`src/rtl/reg_cmd_seq_pkg.sv`:
```
// Shared encodings for the register command sequencer: command opcodes and FSM states.
package reg_cmd_seq_pkg;

    typedef enum logic {
        OP_LOAD = 1'b0,
        OP_INC  = 1'b1
    } op_e;

    typedef enum logic [1:0] {
        IDLE  = 2'd0,
        SETUP = 2'd1,
        ISSUE = 2'd2
    } state_e;

endpackage

```
`src/rtl/reg_cmd_seq_cnt.sv`:
```
// Loadable down-counter holding the number of INC strobes still to be scheduled.
module reg_cmd_seq_cnt
    import reg_cmd_seq_pkg::*;
#(
    parameter int CNT_W = 4
) (
    input  logic             clk,
    input  logic             rst,
    input  logic             load,
    input  logic [CNT_W-1:0] load_val,
    input  logic             dec,
    output logic [CNT_W-1:0] count,
    output logic             zero
);

    always_ff @(posedge clk) begin
        if (rst) begin
            count <= '0;
        end else if (load) begin
            count <= load_val;
        end else if (dec && !zero) begin
            count <= count - CNT_W'(1);
        end
    end

    assign zero = (count == '0);

endmodule

```
`src/rtl/reg_cmd_seq.sv`:
```
// Sequencer turning LOAD/INC commands into strobes for a load/increment register,
// inserting a one-cycle SETUP whenever the register's mode select must change.
module reg_cmd_seq
    import reg_cmd_seq_pkg::*;
#(
    parameter int WIDTH = 8,
    parameter int CNT_W = 4
) (
    input  logic             clk,
    input  logic             rst,
    input  logic             cmd_valid,
    output logic             cmd_ready,
    input  logic             cmd_op,
    input  logic [WIDTH-1:0] cmd_data,
    output logic [WIDTH-1:0] reg_in,
    output logic             reg_ld_inc,
    output logic             reg_select,
    output logic             busy,
    output logic             done,
    output logic [WIDTH-1:0] shadow
);

    state_e             state, state_nx;
    op_e                op_q;
    logic [WIDTH-1:0]   data_q;
    logic               mode;

    logic               accept;
    logic [CNT_W-1:0]   cmd_cnt;
    logic               same_mode;

    logic               ld_inc_nx;
    logic [WIDTH-1:0]   reg_in_nx;
    logic               done_nx;
    logic               cnt_load;
    logic [CNT_W-1:0]   cnt_load_val;
    logic               cnt_dec;
    logic [CNT_W-1:0]   cnt_count;
    logic               cnt_zero;

    assign cmd_ready  = (state == IDLE);
    assign busy       = !cmd_ready;
    assign accept     = cmd_valid && cmd_ready;
    assign cmd_cnt    = cmd_data[CNT_W-1:0];
    assign same_mode  = (cmd_op == mode);
    assign reg_select = mode;

    reg_cmd_seq_cnt #(
        .CNT_W(CNT_W)
    ) u_cnt (
        .clk      (clk),
        .rst      (rst),
        .load     (cnt_load),
        .load_val (cnt_load_val),
        .dec      (cnt_dec),
        .count    (cnt_count),
        .zero     (cnt_zero)
    );

    // NOTE: sequential state uses <= so every flop samples pre-edge values.
    always_ff @(posedge clk) begin
        if (rst) begin
            state <= IDLE;
        end else begin
            state <= state_nx;
        end
    end

    // NOTE: defaults first so every path assigns every signal and no latch is inferred.
    always_comb begin
        state_nx = state;
        unique case (state)
            IDLE:    if (accept) state_nx = same_mode ? ISSUE : SETUP;
            SETUP:   state_nx = ISSUE;
            ISSUE:   if (!(op_q == OP_INC && reg_ld_inc && !cnt_zero)) state_nx = IDLE;
            default: state_nx = IDLE;
        endcase
    end

    // Computes the next values of the registered outputs, so each strobe is
    // already on a flop output in the first cycle of the state it belongs to.
    always_comb begin
        ld_inc_nx    = 1'b0;
        reg_in_nx    = reg_in;
        done_nx      = 1'b0;
        cnt_load     = 1'b0;
        cnt_load_val = cmd_cnt;
        cnt_dec      = 1'b0;
        unique case (state)
            IDLE: begin
                if (accept) begin
                    cnt_load = 1'b1;
                    if (same_mode) begin
                        if (op_e'(cmd_op) == OP_LOAD) begin
                            ld_inc_nx = 1'b1;
                            reg_in_nx = cmd_data;
                        end else if (cmd_cnt != '0) begin
                            ld_inc_nx    = 1'b1;
                            cnt_load_val = cmd_cnt - CNT_W'(1);
                        end
                    end
                end
            end
            SETUP: begin
                if (op_q == OP_LOAD) begin
                    ld_inc_nx = 1'b1;
                    reg_in_nx = data_q;
                end else if (!cnt_zero) begin
                    ld_inc_nx = 1'b1;
                    cnt_dec   = 1'b1;
                end
            end
            ISSUE: begin
                if (state_nx == ISSUE) begin
                    ld_inc_nx = 1'b1;
                    cnt_dec   = 1'b1;
                end else begin
                    done_nx = 1'b1;
                end
            end
            default: ;
        endcase
    end

    // NOTE: the latched command is reset too, so no X can reach reg_in after reset.
    always_ff @(posedge clk) begin
        if (rst) begin
            mode       <= 1'b0;
            op_q       <= OP_LOAD;
            data_q     <= '0;
            reg_in     <= '0;
            reg_ld_inc <= 1'b0;
            done       <= 1'b0;
            shadow     <= '0;
        end else begin
            reg_in     <= reg_in_nx;
            reg_ld_inc <= ld_inc_nx;
            done       <= done_nx;
            if (accept) begin
                mode   <= cmd_op;
                op_q   <= op_e'(cmd_op);
                data_q <= cmd_data;
            end
            // Mirrors the downstream register: it acts on the strobe seen this cycle.
            if (reg_ld_inc) begin
                shadow <= reg_select ? shadow + WIDTH'(1) : reg_in;
            end
        end
    end

endmodule

```
`config.mk`:
```
export PLATFORM = ihp-sg13g2
export DESIGN_NAME = reg_cmd_seq
export DESIGN_NICKNAME = d
export VERILOG_FILES = /design/src/rtl/reg_cmd_seq_pkg.sv /design/src/rtl/reg_cmd_seq_cnt.sv /design/src/rtl/reg_cmd_seq.sv
export SDC_FILE = /design/constraint.sdc
export NUM_CORES = 1
export LEC_CHECK = 0
export ABC_AREA = 0
export BUFFER_PORTS_ARGS = -buffer_cell sg13g2_buf_4
export CAP_MARGIN = 25
export CELL_PAD_IN_SITES_DETAIL_PLACEMENT = 0
export CELL_PAD_IN_SITES_GLOBAL_PLACEMENT = 1
export CORE_MARGIN = 20
export CORE_UTILIZATION = 45
export CTS_CLUSTER_DIAMETER = 50
export DETAILED_ROUTE_END_ITERATION = 6
export PLACE_DENSITY_LB_ADDON = 0.15
export SYNTH_ARGS = -nofsm -noshare
export SYNTH_HDL_FRONTEND = slang
export SYNTH_SLANG_ARGS = --single-unit
```
`constraint.sdc`:
```
create_clock -name clk -period 1.2 [get_ports clk]
set_clock_uncertainty 0.1 [all_clocks]
set_input_delay 0.06 -clock clk [delete_from_list [all_inputs] [get_ports clk]]
set_output_delay 0.06 -clock clk [all_outputs]
set_load 0.05 [all_outputs]
```
`ihp-sg13g2_excerpts/config.mk`:
```
# From ihp-sg13g2/config.mk (excerpt)
# A value set with ?= is a default, which the design's own settings replace.
export DONT_USE_CELLS += \
sg13g2_lgcp_1 \
sg13g2_sighold \
sg13g2_slgcp_1 \
sg13g2_dfrbp_2
export CORE_MARGIN ?= 17.5
export PLACE_DENSITY ?= 0.65
export MIN_ROUTING_LAYER    ?= Metal2
export MAX_ROUTING_LAYER    ?= Metal5
```
`ihp-sg13g2_excerpts/tech.lef`:
```
# From ihp-sg13g2/lef/sg13g2_tech.lef (excerpt)
LAYER Metal1
  TYPE ROUTING ;
  DIRECTION HORIZONTAL ;
  PITCH 0.42 ;
  WIDTH 0.16 ;
END Metal1
LAYER Metal2
  TYPE ROUTING ;
  DIRECTION VERTICAL ;
  PITCH 0.48 ;
  WIDTH 0.20 ;
END Metal2
LAYER Metal3
  TYPE ROUTING ;
  DIRECTION HORIZONTAL ;
  PITCH 0.42 ;
  WIDTH 0.20 ;
END Metal3
LAYER Metal4
  TYPE ROUTING ;
  DIRECTION VERTICAL ;
  PITCH 0.48 ;
  WIDTH 0.20 ;
END Metal4
LAYER Metal5
  TYPE ROUTING ;
  DIRECTION HORIZONTAL ;
  PITCH 0.42 ;
  WIDTH 0.20 ;
END Metal5
# From ihp-sg13g2/lef/sg13g2_stdcell.lef (excerpt)
SITE CoreSite
  CLASS CORE ;
  SIZE 0.48 BY 3.78 ;
END CoreSite
```
`ihp-sg13g2_excerpts/setRC.tcl`:
```
# From ihp-sg13g2/setRC.tcl (excerpt)
# kohm/um and pF/um, for estimates until the routed wires are extracted.
set_layer_rc -layer Metal2 -resistance 2.53519E-03 -capacitance 1.69121E-04
set_layer_rc -layer Metal3 -resistance 1.54329E-03 -capacitance 1.82832E-04
set_layer_rc -layer Metal4 -resistance 6.31424E-04 -capacitance 1.66454E-04
set_layer_rc -layer Metal5 -resistance 6.84051E-04 -capacitance 8.57431E-05
set_wire_rc -signal -resistance 2.07259E-03 -capacitance 1.73072E-04
set_wire_rc -clock -resistance 2.48603E-03 -capacitance 1.44812E-04
```
`ihp-sg13g2_excerpts/cells.lib`:
```
/* Excerpt of the cell library that the flow read, with its values unchanged. Cells: for some kinds
   of gate, the type with the most total area after synthesis (run 1). Some cells of the worst setup
   path after synthesis (run 1) are included. Some of that path's arcs have their delay table, in
   full. Further tables are examples, with their first few index points only. Other cells,
   attributes and tables are omitted. */
/* ihp-sg13g2/lib/sg13g2_stdcell_typ_1p20V_25C.lib */
library (sg13g2_stdcell_typ_1p20V_25C) {
  delay_model : table_lookup;
  capacitive_load_unit (1,pf);
  leakage_power_unit : "1pW";
  time_unit : "1ns";
  voltage_unit : "1V";
  nom_temperature : 25;
  nom_voltage : 1.2;
  operating_conditions (sg13g2_stdcell_typ_1p20V_25C) {
    process : 1;
    temperature : 25;
    voltage : 1.2;
  }
  power_lut_template (POWER_7x7ds1) {
    variable_1 : input_transition_time;
    variable_2 : total_output_net_capacitance;
  }
  lu_table_template (TIMING_DELAY_7x7ds1) {
    variable_1 : input_net_transition;
    variable_2 : total_output_net_capacitance;
  }
  power_lut_template (passive_POWER_7x1ds1) {
    variable_1 : input_transition_time;
  }
  cell (sg13g2_a21oi_1) {
    area : 9.072;
    cell_leakage_power : 114.477;
    pin (Y) {
      direction : "output";
      function : "!((A1*A2)+B1)";
      internal_power () {
        related_pin : "B1";
        rise_power (POWER_7x7ds1) {
          index_1 ("0.0186, 0.0966");
          index_2 ("0.001, 0.0234, 0.039");
          values ( \
            "0.00220478, 0.00264468, 0.0026041", \
            "0.00214634, 0.00240001, 0.00244723" \
          );
        }
      }
    }
    pin (A1) {
      direction : "input";
      capacitance : 0.00301392;
    }
    pin (A2) {
      direction : "input";
      capacitance : 0.00304949;
    }
    pin (B1) {
      direction : "input";
      capacitance : 0.00287829;
    }
  }
  cell (sg13g2_a21oi_2) {
    area : 14.5152;
    pin (Y) {
      direction : "output";
      function : "!((A1*A2)+B1)";
      timing () {
        related_pin : "A2";
        timing_sense : negative_unate;
        timing_type : combinational;
        cell_fall (TIMING_DELAY_7x7ds1) {
          index_1 ("0.0186, 0.0966, 0.174, 0.3294, 0.6408, 1.263, 2.5074");
          index_2 ("0.001, 0.0468, 0.078, 0.1296, 0.216, 0.36, 0.6");
          values ( \
            "0.0407251, 0.137925, 0.202065, 0.307787, 0.48467, 0.778815, 1.269", \
            "0.0687005, 0.175312, 0.239961, 0.345859, 0.522582, 0.817359, 1.30722", \
            "0.0866366, 0.20758, 0.274904, 0.381935, 0.558917, 0.853367, 1.34405", \
            "0.11129, 0.26087, 0.336004, 0.449969, 0.630277, 0.925324, 1.41572", \
            "0.144108, 0.344108, 0.436008, 0.566609, 0.763178, 1.06845, 1.56157", \
            "0.187736, 0.467709, 0.587161, 0.751876, 0.984449, 1.32542, 1.84446", \
            "0.247789, 0.635837, 0.80511, 1.02643, 1.32488, 1.7403, 2.3329" \
          );
        }
      }
    }
    pin (A1) {
      direction : "input";
      capacitance : 0.00581304;
    }
    pin (A2) {
      direction : "input";
      capacitance : 0.00608028;
    }
    pin (B1) {
      direction : "input";
      capacitance : 0.00564011;
    }
  }
  cell (sg13g2_buf_4) {
    area : 14.5152;
    pin (X) {
      direction : "output";
      function : "A";
      timing () {
        related_pin : "A";
        timing_sense : positive_unate;
        timing_type : combinational;
        cell_rise (TIMING_DELAY_7x7ds1) {
          index_1 ("0.0186, 0.0966, 0.174, 0.3294, 0.6408, 1.263, 2.5074");
          index_2 ("0.001, 0.0936, 0.156, 0.2592, 0.432, 0.72, 1.2");
          values ( \
            "0.0708627, 0.146472, 0.190494, 0.262318, 0.382614, 0.582578, 0.915767", \
            "0.112562, 0.189354, 0.233147, 0.305124, 0.425221, 0.625319, 0.958699", \
            "0.142069, 0.221334, 0.264958, 0.336668, 0.456993, 0.657009, 0.989728", \
            "0.186016, 0.270647, 0.313167, 0.384914, 0.504516, 0.704125, 1.03711", \
            "0.250398, 0.343617, 0.387176, 0.458528, 0.576566, 0.774763, 1.10751", \
            "0.343592, 0.452729, 0.497676, 0.567669, 0.685707, 0.882699, 1.21466", \
            "0.476174, 0.609273, 0.659483, 0.731131, 0.84833, 1.04444, 1.3752" \
          );
        }
      }
    }
    pin (A) {
      direction : "input";
      capacitance : 0.00370215;
    }
  }
  cell (sg13g2_dfrbpq_1) {
    area : 48.9888;
    cell_leakage_power : 510.516;
    pin (Q) {
      direction : "output";
      function : "IQ";
    }
    pin (CLK) {
      direction : "input";
      capacitance : 0.00276968;
      internal_power () {
        rise_power (passive_POWER_7x1ds1) {
          index_1 ("0.0186, 0.0966, 0.174");
          values ( \
            "0.0110468, 0.0106605, 0.0106869" \
          );
        }
      }
    }
    pin (D) {
      direction : "input";
      capacitance : 0.00141962;
    }
    pin (RESET_B) {
      direction : "input";
      capacitance : 0.00508666;
    }
    ff (IQ,IQN) {
      clear : "RESET_B'";
      clocked_on : "CLK";
      next_state : "D";
    }
  }
  cell (sg13g2_mux2_1) {
    area : 18.144;
    cell_leakage_power : 246.339;
    pin (X) {
      direction : "output";
      function : "(!S*A0)+(S*A1)";
    }
    pin (A0) {
      direction : "input";
      capacitance : 0.00278055;
    }
    pin (A1) {
      direction : "input";
      capacitance : 0.00288461;
    }
    pin (S) {
      direction : "input";
      capacitance : 0.00505031;
    }
  }
  cell (sg13g2_nand2_1) {
    area : 7.2576;
    cell_leakage_power : 81.2456;
    pin (Y) {
      direction : "output";
      function : "!(A*B)";
    }
    pin (A) {
      direction : "input";
      capacitance : 0.00288593;
    }
    pin (B) {
      direction : "input";
      capacitance : 0.00297812;
    }
  }
  cell (sg13g2_nor2_1) {
    area : 7.2576;
    cell_leakage_power : 82.9235;
    pin (Y) {
      direction : "output";
      function : "!(A+B)";
    }
    pin (A) {
      direction : "input";
      capacitance : 0.00304068;
    }
    pin (B) {
      direction : "input";
      capacitance : 0.00291906;
    }
  }
}
```
# Yosys cells after proc, flatten, opt, wreduce, memory -nomap -nowiden
# Cells that the tools add are included.
# op_classes
addsub	3
mul	0
div_mod_pow	0
n_lt_le_gt_ge	0
eq_ne	8
shifts	0
n_mux	30
n_bitwise	1
n_reduce_logical	13
# ops
cell	n
$mux 8	5
$mux 4	7
$pmux 8 s2	1
$mux 1	11
$add 8x1->8 const B	1
$sub 4x1->4 const B	2
$mux 2	3
$pmux 2 s3	1
$reduce_and 5->1	1
$eq 2x2->1 const B	2
$logic_and 1x1->1	4
$logic_not 4->1	1
$ne 2x1->1 const B	2
$ne 2x2->1 const B	2
$reduce_bool 2->1	2
$reduce_bool 4->1	1
$pmux 1 s3	1
$eq 2x1->1 const B	1
$logic_not 1->1	2
$logic_not 2->1	1
$pmux 1 s2	1
$reduce_or 2->1	1
$eq 1x1->1	1
$not 1->1	1
# totals
register_bits	33
latch_bits	0
ram_bits	0
romBits	0
mem_count	0

# Logic depth before layout (Yosys ltp)
# Gate-level depths: netlist (run 1).
# depth
ltp_word	11
mapped_depth	6
ltp_nobuf	4

# Hierarchy
# Synthesis (run 1) repeated with hierarchy kept, for this count alone.
# hier_totals
cells_unflattened	215
area_unflattened_um2	3341.9
# modules_own_cells
module	n_inst	cells_each	area_each_um2	seq_area_each_um2
reg_cmd_seq	1	186	2895.6	1420.7
reg_cmd_seq_cnt	1	29	446.3	196.0

# Worst setup path before layout (run 1)
# Ideal clock, no wire load.
# synth_timing
path_kind	flip-flop to flip-flop
startpoint	reg shadow[1]
endpoint	reg shadow[7]
arrival_time_ns	1.011
slack_ns	-0.036
path_stages_with_launch	6
cell_sequence	dfrbpq_1 and4_1 buf_4 nand4_1 mux2_1 a21oi_2
# synth_via
elab_chain_cells	2
# synth_lines
element	line	rtl
start: declaration	reg_cmd_seq.sv:20	output logic [WIDTH-1:0] shadow
start signal: assignment	reg_cmd_seq.sv:146	shadow <= reg_select ? shadow + WIDTH'(1) : reg_in;
$add 8x1->8	reg_cmd_seq.sv:146	
$mux 8	reg_cmd_seq.sv:146	
# Every way passes these cells.
# A chain may end at the register's enable or synchronous reset.

# Worst setup path in the final report (run 1)
# layout_timing
startpoint	in cmd_valid
endpoint	reg reg_in[0]
# layout_via
elab_chain_cells	3
# layout_lines
element	line	rtl
start: declaration	reg_cmd_seq.sv:11	input logic cmd_valid,
$logic_and 1x1->1	reg_cmd_seq.sv:43	assign accept = cmd_valid && cmd_ready;
$ne 2x1->1 (no source line)	-	
$reduce_and 5->1 (no source line)	-	
end signal: assignment	reg_cmd_seq.sv:136	reg_in <= reg_in_nx;
end: declaration	reg_cmd_seq.sv:15	output logic [WIDTH-1:0] reg_in,
# Every way passes these cells.

# Use of the excerpt's cells after synthesis (run 1)
# synth_cell_usage
lib_cell	n	area_um2
dfrbpq_1	33	1616.6
a21oi_1	25	226.8
nand2_1	27	196.0
mux2_1	10	181.4
nor2_1	20	145.2
buf_4	4	58.1
a21oi_2	1	14.5
other types (24)	101	1033.9
all cells	221	3472.5

# Slew, load and delay along the worst setup path after synthesis (run 1)
# Ideal clock, no wire load.
# synth_path_start
path_kind	flip-flop to flip-flop
launch_clk_at_ns	0.0000
# synth_arcs
lib_cell	arc	edge_in_out	input_slew_ns	fanout	output_load_pF	cell_delay_ns
dfrbpq_1	CLK -> Q	rise -> rise	0.0000	8	0.0696	0.3410
and4_1	B -> X	rise -> rise	0.2884	1	0.0039	0.2186
buf_4	A -> X	rise -> rise	0.0491	7	0.0210	0.1036
nand4_1	D -> Y	rise -> fall	0.0392	1	0.0050	0.1217
mux2_1	S -> X	fall -> rise	0.1334	1	0.0062	0.1747
a21oi_2	A2 -> Y	rise -> fall	0.0448	1	0.0014	0.0511
# synth_path_end
arrival_time_ns	1.0107
required_time_ns	0.9747
slack_ns	-0.0360

==> results.toml, run 1 <==
[worst_setup_path]
path_max_fanout = 8
critical_path_class = "in2reg"
cp.required_ns = 1.20
slowest_stage = "dlygate4sd3_1"
reg2regPathDepth = 5
critPathCaptureType = "flip-flop"
timing.rr.end = "reg_in[0]$_SDFFE_PP0P_"
slowest_delay_ns = 0.36
reg2reg_slack_ns = 0.09
arrival_ns = 1.13
r2r-start = "state[0]$_SDFF_PP0_"
worstPathCellList = "dlygate4sd3_1, buf_4, nor2b_1, o21ai_1, buf_2, nor2b_1, nor3_1"
crit_path_start_kind = "input port"
critPathMostFrequentCell = "nor2b_1"

[sta]
whs_ns = 0.199
worst-slew-pin-transition_ns = 0.235
period_share_pct = 94.3
final.min_clock_period_ns = 1.13
hold_viol = 0
setup_viol = 0
rsz0062_at_grt = "false"
tns_ns = 0
slew_violations = 0
worst_slack_ns = 0.0679
drv_fanout = 0
max_slew_margin_pct = 90.6
fmax_ghz = 0.883

[synthesis]
synthCells = 221
synth.ff_latch_count = 33
synth_comb_area_leader = "simple AND/OR/NAND/NOR gates"
synth.yosys.seq_area_share_pct = 46.6
syn_area_mm2 = 0.00347
synthMuxAreaShare_pct = 5.23
synth.avg_cell_area_um2 = 15.7
yosys.area_share.simple_pct = 27.6
yosysTopAreaCell = "dfrbpq_1"
synthFlopType = "dfrbpq_1"
synth_most_common_cell = "dfrbpq_1"
netlist-cell-type-count = 31
synth.top_cell.area_share_pct = 46.6
yosysWarnings = 1
synth_commonest_cells = "dfrbpq_1 (33), nand2_1 (27), a21oi_1 (25)"
synth_area_leaders = "dfrbpq_1 (47%), a21oi_1 (6.5%), nand2_1 (5.6%)"
synth_compound_area_share_pct = 13.8
synthXorXnorAreaFrac_pct = 0.418

[layout]
final_area_mm2 = 0.00454
final_util_pct = 62.5
antennaDiodeCount = 0
fillers = 400
layout-drive-gt1-share_pct = 18.1
area_delta_synth_final_pct = 30.8
final_nets = 328

[routing]
drt-total-wl_um = 6560
drc = 0
ant_nets = 0
drtPass1Iterations = 5
wl_per_cell_um = 20.4
vias_per_cell = 5.46
num_vias = 1752
drt_iter0_drc = 57

[cts]
cts_buffers = 9
clk_latency_ns = 0.22
cts_buffer_depth = 2
htreeDepth = 3
cts_root_buffer = "buf_4"
cts.sinks = 33
clk_pin_slew_worst_paths_ns = 0.04
cts_tree = "done"

[min_path]
worst_hold_path.num_cells = 2
worstHoldStart = "data_q[1]$_SDFFE_PP0P_"
worstHoldEndpoint = "data_q[1]$_SDFFE_PP0P_"
hold_path.class = "reg2reg"

[floorplan]
coreArea_mm2 = 0.00726
rows = 22
taps = 0
start_util_pct = 47.8
die_x_um = 128
num_io_pins = 33
fp.dieArea_mm2 = 0.0163
die_height_um = 128

[power_and_ir_drop]
combPwrFrac_pct = 16.7
clockPowerShare_pct = 21.2
ir_drop_mv = 2.96
power.leakage_nw = 195
switching_power_mw = 0.559
p_int_mw = 2.07
p_per_area_mw_per_mm2 = 578
p_seq_share_pct = 62.1
swShare_pct = 21.3

[global_route]
grt_usage_pct = 5.69
use_metal4_pct = 0
grt_start_max_net_pins = 9
use_metal2_pct = 14.6
antenna_found_initial = 0
globalRouteOverflowTotal = 0
grt_pass1_wl_um = 10400
busiest_layer = "Metal2"
grt_util_metal3_pct = 8.85
grt_pass1_vias = 1786

[placed_design]
hpwl_um = 5110
gp_congestion = 0.491
place_area_mm2 = 0.00417
io_buffers = 32
dp_slack_ns = 0.0298

[status]
status = "finished clean"

[job]
drv_cap = 0
through the flow:
stage / power, mW / instances
after global routing: 2.74 / 321
after global placement: 2.06 / 292
after CTS: 2.65 / 319
after floorplan: 1.92 / 253
after detailed placement: 2.06 / 292
final: 2.63 / 321
worst max-delay path: cells and delay by family:
| family | cells | cell delay [ns] |
|---|---|---|
| buffers and inverters | 3 | 0.62 |
| and+or+nand+nor | 3 | 0.25 |
| AOI/OAI and AO/OA | 1 | 0.20 |
power groups by stage:
stage | Clock (mW) | Combinational (mW) | Sequential, mW
6_report | 0.557 | 0.439 | 1.63
5_1_grt | 0.624 | 0.477 | 1.64
4_1_cts | 0.578 | 0.439 | 1.63
3_5_place_dp | 0 | 0.416 | 1.65
3_3_place_gp | 0 | 0.414 | 1.65
2_1_floorplan | 0 | 0.216 | 1.70
layer usage:
| metal | wire (um) | part of all wire (%) |
|---|---|---|
| Metal5 | 9 | 0.14 |
| Metal4 | 147 | 2.2 |
| Metal3 | 2900 | 44 |
| Metal2 | 3500 | 53 |
area by class of cell:
| type | count | area, um2 | area share, % |
|---|---|---|---|
| multi-input cells | 167 | 1630 | 36.0 |
| flip-flops and latches | 33 | 1630 | 35.8 |
| repair buffers | 64 | 827 | 18.2 |
| tie cells | 33 | 240 | 5.27 |
| clock buffers | 9 | 131 | 2.88 |
| inverters | 8 | 45.4 | 0.999 |
| clock inverters | 7 | 38.1 | 0.839 |
repair_timing:
item	in CTS	in global routing
gates resized for setup	0	2
setup endpoints to repair	0	7
hold buffers	11	0
endpoints found under the hold margin	13	0
setup buffers	0	2
sequential cells by signal, indices dropped and copies added (netlist names):
name,cells
state,2
done,1
reg_ld_inc,1
data_q,8
u_cnt.count,4
reg_in,8
shadow,8
reg_select,1
layout by cell type, fill, tap and decap left out, drive strengths merged:
| master | n |
|---|---|
| a21oi | 26 |
| a221oi | 5 |
| a22oi | 7 |
| and2 | 5 |
| and3 | 3 |
| and4 | 5 |
| buf | 62 |
| dfrbpq | 33 |
| dlygate4sd3 | 11 |
| inv | 15 |
| mux2 | 10 |
| nand2 | 29 |
| nand2b | 5 |
| nand3 | 4 |
| nand3b | 1 |
| nand4 | 1 |
| nor2 | 22 |
| nor2b | 12 |
| nor3 | 14 |
| nor4 | 4 |
| o21ai | 10 |
| or2 | 2 |
| or4 | 1 |
| tiehi | 33 |
| xnor2 | 1 |
kinds of logic after synthesis:
| logic type | count (synthesis) |
|---|---|
| buffers and inverters | 20 |
| DFF | 33 |
| xor gates and xnor gates | 1 |
| other | 1 |
| muxes | 10 |
| AOI/OAI and AO/OA | 48 |
| and+or+nand+nor | 108 |
worst max path at each step:
stage / startpoint / to / slack [ns] / depth (start not counted)
floorplan: reg_select$_SDFFE_PP0P_ / u_cnt.count[2]$_SDFFE_PP0P_ / 0.01 / 5
global placement: reg_ld_inc$_SDFF_PP0_ / u_cnt.count[2]$_SDFFE_PP0P_ / 0.04 / 4
detailed placement: reg_select$_SDFFE_PP0P_ / u_cnt.count[2]$_SDFFE_PP0P_ / 0.03 / 4
CTS: reg_select$_SDFFE_PP0P_ / u_cnt.count[2]$_SDFFE_PP0P_ / 0.001 / 4
global route: state[0]$_SDFF_PP0_ / reg_in[0]$_SDFFE_PP0P_ / 0.004 / 5
finish: cmd_valid / reg_in[0]$_SDFFE_PP0P_ / 0.07 / 7
Power figures use the tool's default switching activity.
==> run 2, diff against run 1 <==
Settings changed: ABC_AREA 0 to 1, CORE_UTILIZATION 45 to 43.
==> run 2 against run 1 <==
Against the previous run:
- via count down 5.1%
- maximum frequency up 0.79%
- register-to-register slack hardly changed
- core utilization fell by 1.4 points
- combinational power up 21%
- first-iteration DRC count decreased by 32%
- die area is 2.3% lower
- count of clock-buffer cells in the layout stayed put
- power rose by 5.5%
- critical endpoint is now reg_in[4]$_SDFFE_PP0P_
==> results.toml, run 2 <==
[sta]
fmax_ghz = 0.890
worst_slack_ns = 0.0767
worst-slew-pin-transition_ns = 0.188
period_share_pct = 93.6
slew_violations = 0
whs_ns = 0.0463
setup_viol = 0
hold_viol = 0
final.min_clock_period_ns = 1.12
drv_fanout = 0
max_slew_margin_pct = 92.5

[floorplan]
num_io_pins = 33
die_x_um = 126
taps = 0
start_util_pct = 44.9
coreArea_mm2 = 0.00715
fp.dieArea_mm2 = 0.0160
die_height_um = 126
rows = 22

[routing]
drc = 0
vias_per_cell = 5.10
drt_iter0_drc = 39
drtPass1Iterations = 4
num_vias = 1662
wl_per_cell_um = 19.3
ant_nets = 0
drt-total-wl_um = 6290

[power_and_ir_drop]
power.leakage_nw = 195
ir_drop_mv = 4.26
finalPower_mw = 2.77
p_per_area_mw_per_mm2 = 634

[cts]
clk_pin_slew_worst_paths_ns = 0.04
cts_tree = "done"
cts_buffers = 9
cts.sinks = 33
clk_latency_ns = 0.22
cts_root_buffer = "buf_4"
htreeDepth = 3
cts_buffer_depth = 2

[layout]
multi_input_area_mm2 = 0.00135
area_delta_synth_final_pct = 36.1
final_nets = 333
final_common_cell = "a21oi_1"
final_area_mm2 = 0.00437
antennaDiodeCount = 0
layout-drive-gt1-share_pct = 16.9
largestRegisters = "data_q: 8 flops, reg_in: 8 flops, shadow: 8 flops"
fillers = 406
layout_common_cells = "a21oi_1 (43), buf_4 (41), inv_1 (33), tiehi (33), dfrbpq_1 (30)"
seq_area_mm2 = 0.00162

[worst_setup_path]
critPathCaptureType = "flip-flop"
critical_path_class = "reg2reg"
cp.required_ns = 1.19
crit_path_start_kind = "flip-flop"
path_max_fanout = 8
arrival_ns = 1.12

[synthesis]
yosysTopAreaCell = "dfrbpq_1"
synthFlopType = "dfrbpq_1"
synth_commonest_cells = "a21oi_1 (43), dfrbpq_1 (33), o21ai_1 (27)"
yosysWarnings = 1
synth.top_cell.area_share_pct = 50.4
synth.yosys.seq_area_share_pct = 50.4
syn_area_mm2 = 0.00321
netlist-cell-type-count = 25
synth_area_leaders = "dfrbpq_1 (50%), a21oi_1 (12%), o21ai_1 (7.6%)"
synthCells = 219
synth.ff_latch_count = 33
synth_most_common_cell = "a21oi_1"
synth.avg_cell_area_um2 = 14.7

[global_route]
grt_start_max_net_pins = 9
antenna_found_initial = 0
globalRouteOverflowTotal = 0
grt_usage_pct = 5.75
grt_pass1_vias = 1667
grt_pass1_wl_um = 10100

[placed_design]
gp_congestion = 0.474
io_buffers = 32
place_area_mm2 = 0.00399
hpwl_um = 4790
dp_slack_ns = 0.0494

[job]
drv_cap = 0

[min_path]
hold_path.class = "in2reg"

[status]
status = "finished clean"
[run 2: cell count changes in the layout (fill, tap and decap cells not counted), moves of 5 or more]
cell	delta
a22oi_1	-7
buf_1	+11
nor2b_1	-9
mux2_1	-10
and2_1	-5
and4_1	-5
nor3_1	-12
a21oi_1	+18
o21ai_1	+17
inv_1	+19
nand2_1	-9
[run 2: final timing paths]
check                           end                    from  slack [ns]  cells past startpoint
max          reg_in[4]$_SDFFE_PP0P_     state[1]$_SDFF_PP0_        0.08                      8
min          reg_in[3]$_SDFFE_PP0P_                     rst        0.05                      4
max reg2reg  reg_in[4]$_SDFFE_PP0P_     state[1]$_SDFF_PP0_        0.08                      8
min reg2reg  data_q[2]$_SDFFE_PP0P_  data_q[2]$_SDFFE_PP0P_        0.19                      2
[run 2: final cells by class]
cell class | count | area share [%]
clock inverter | 7 | 0.872
inverter | 27 | 3.41
multi-input combinational | 148 | 30.9
clock buffer | 9 | 2.99
timing repair buffer | 69 | 19.2
tie | 33 | 5.48
sequential | 33 | 37.1
[run 2: cell families after synthesis]
group / synth area share [%]
AO/OA/AOI/OAI: 22.0
XOR/XNOR: 1.81
flip-flops: 50.4
other: 0.226
buffers and inverters: 7.57
AND/OR/NAND/NOR: 18.0
[run 2: power by group]
group	switching, mW	internal, mW
logic	0.322	0.207
clock network	0.281	0.292
registers	0.0477	1.62
[run 2: metrics by stage]
stage / std cells / util (%) / setup TNS [ns]
after floorplan: 251 / - / 0
after global placement: 295 / 55.9 / 0
after global routing: 326 / 61.1 / -0.0230
final: 326 / 61.1 / 0
after detailed placement: 295 / 55.9 / 0
after CTS: 320 / 60.3 / 0
[run 2: repair_timing]
action	4_1_cts	5_1_grt
hold endpoints to repair	17	1
endpoints found under the setup margin	0	9
setup buffers	0	5
gates resized for setup	0	3
hold buffers	9	1
[run 2: critical path, stage by stage (launching register included)]
cell	delay, ns
dfrbpq_1	0.20
nor2_2	0.10
nand2_2	0.10
nor2_2	0.07
inv_1	0.05
a21oi_2	0.14
buf_8	0.13
o21ai_1	0.05
a21oi_1	0.07
[run 2: routing by layer]
layer | GRT usage, % | vias to the layer above | wire length [um]
Metal1 | - | 929 | -
Metal3 | 8.35 | 18 | 2680
Metal4 | 0 | 0 | 123
Metal2 | 15.6 | 715 | 3490
Metal5 | 0 | - | 0
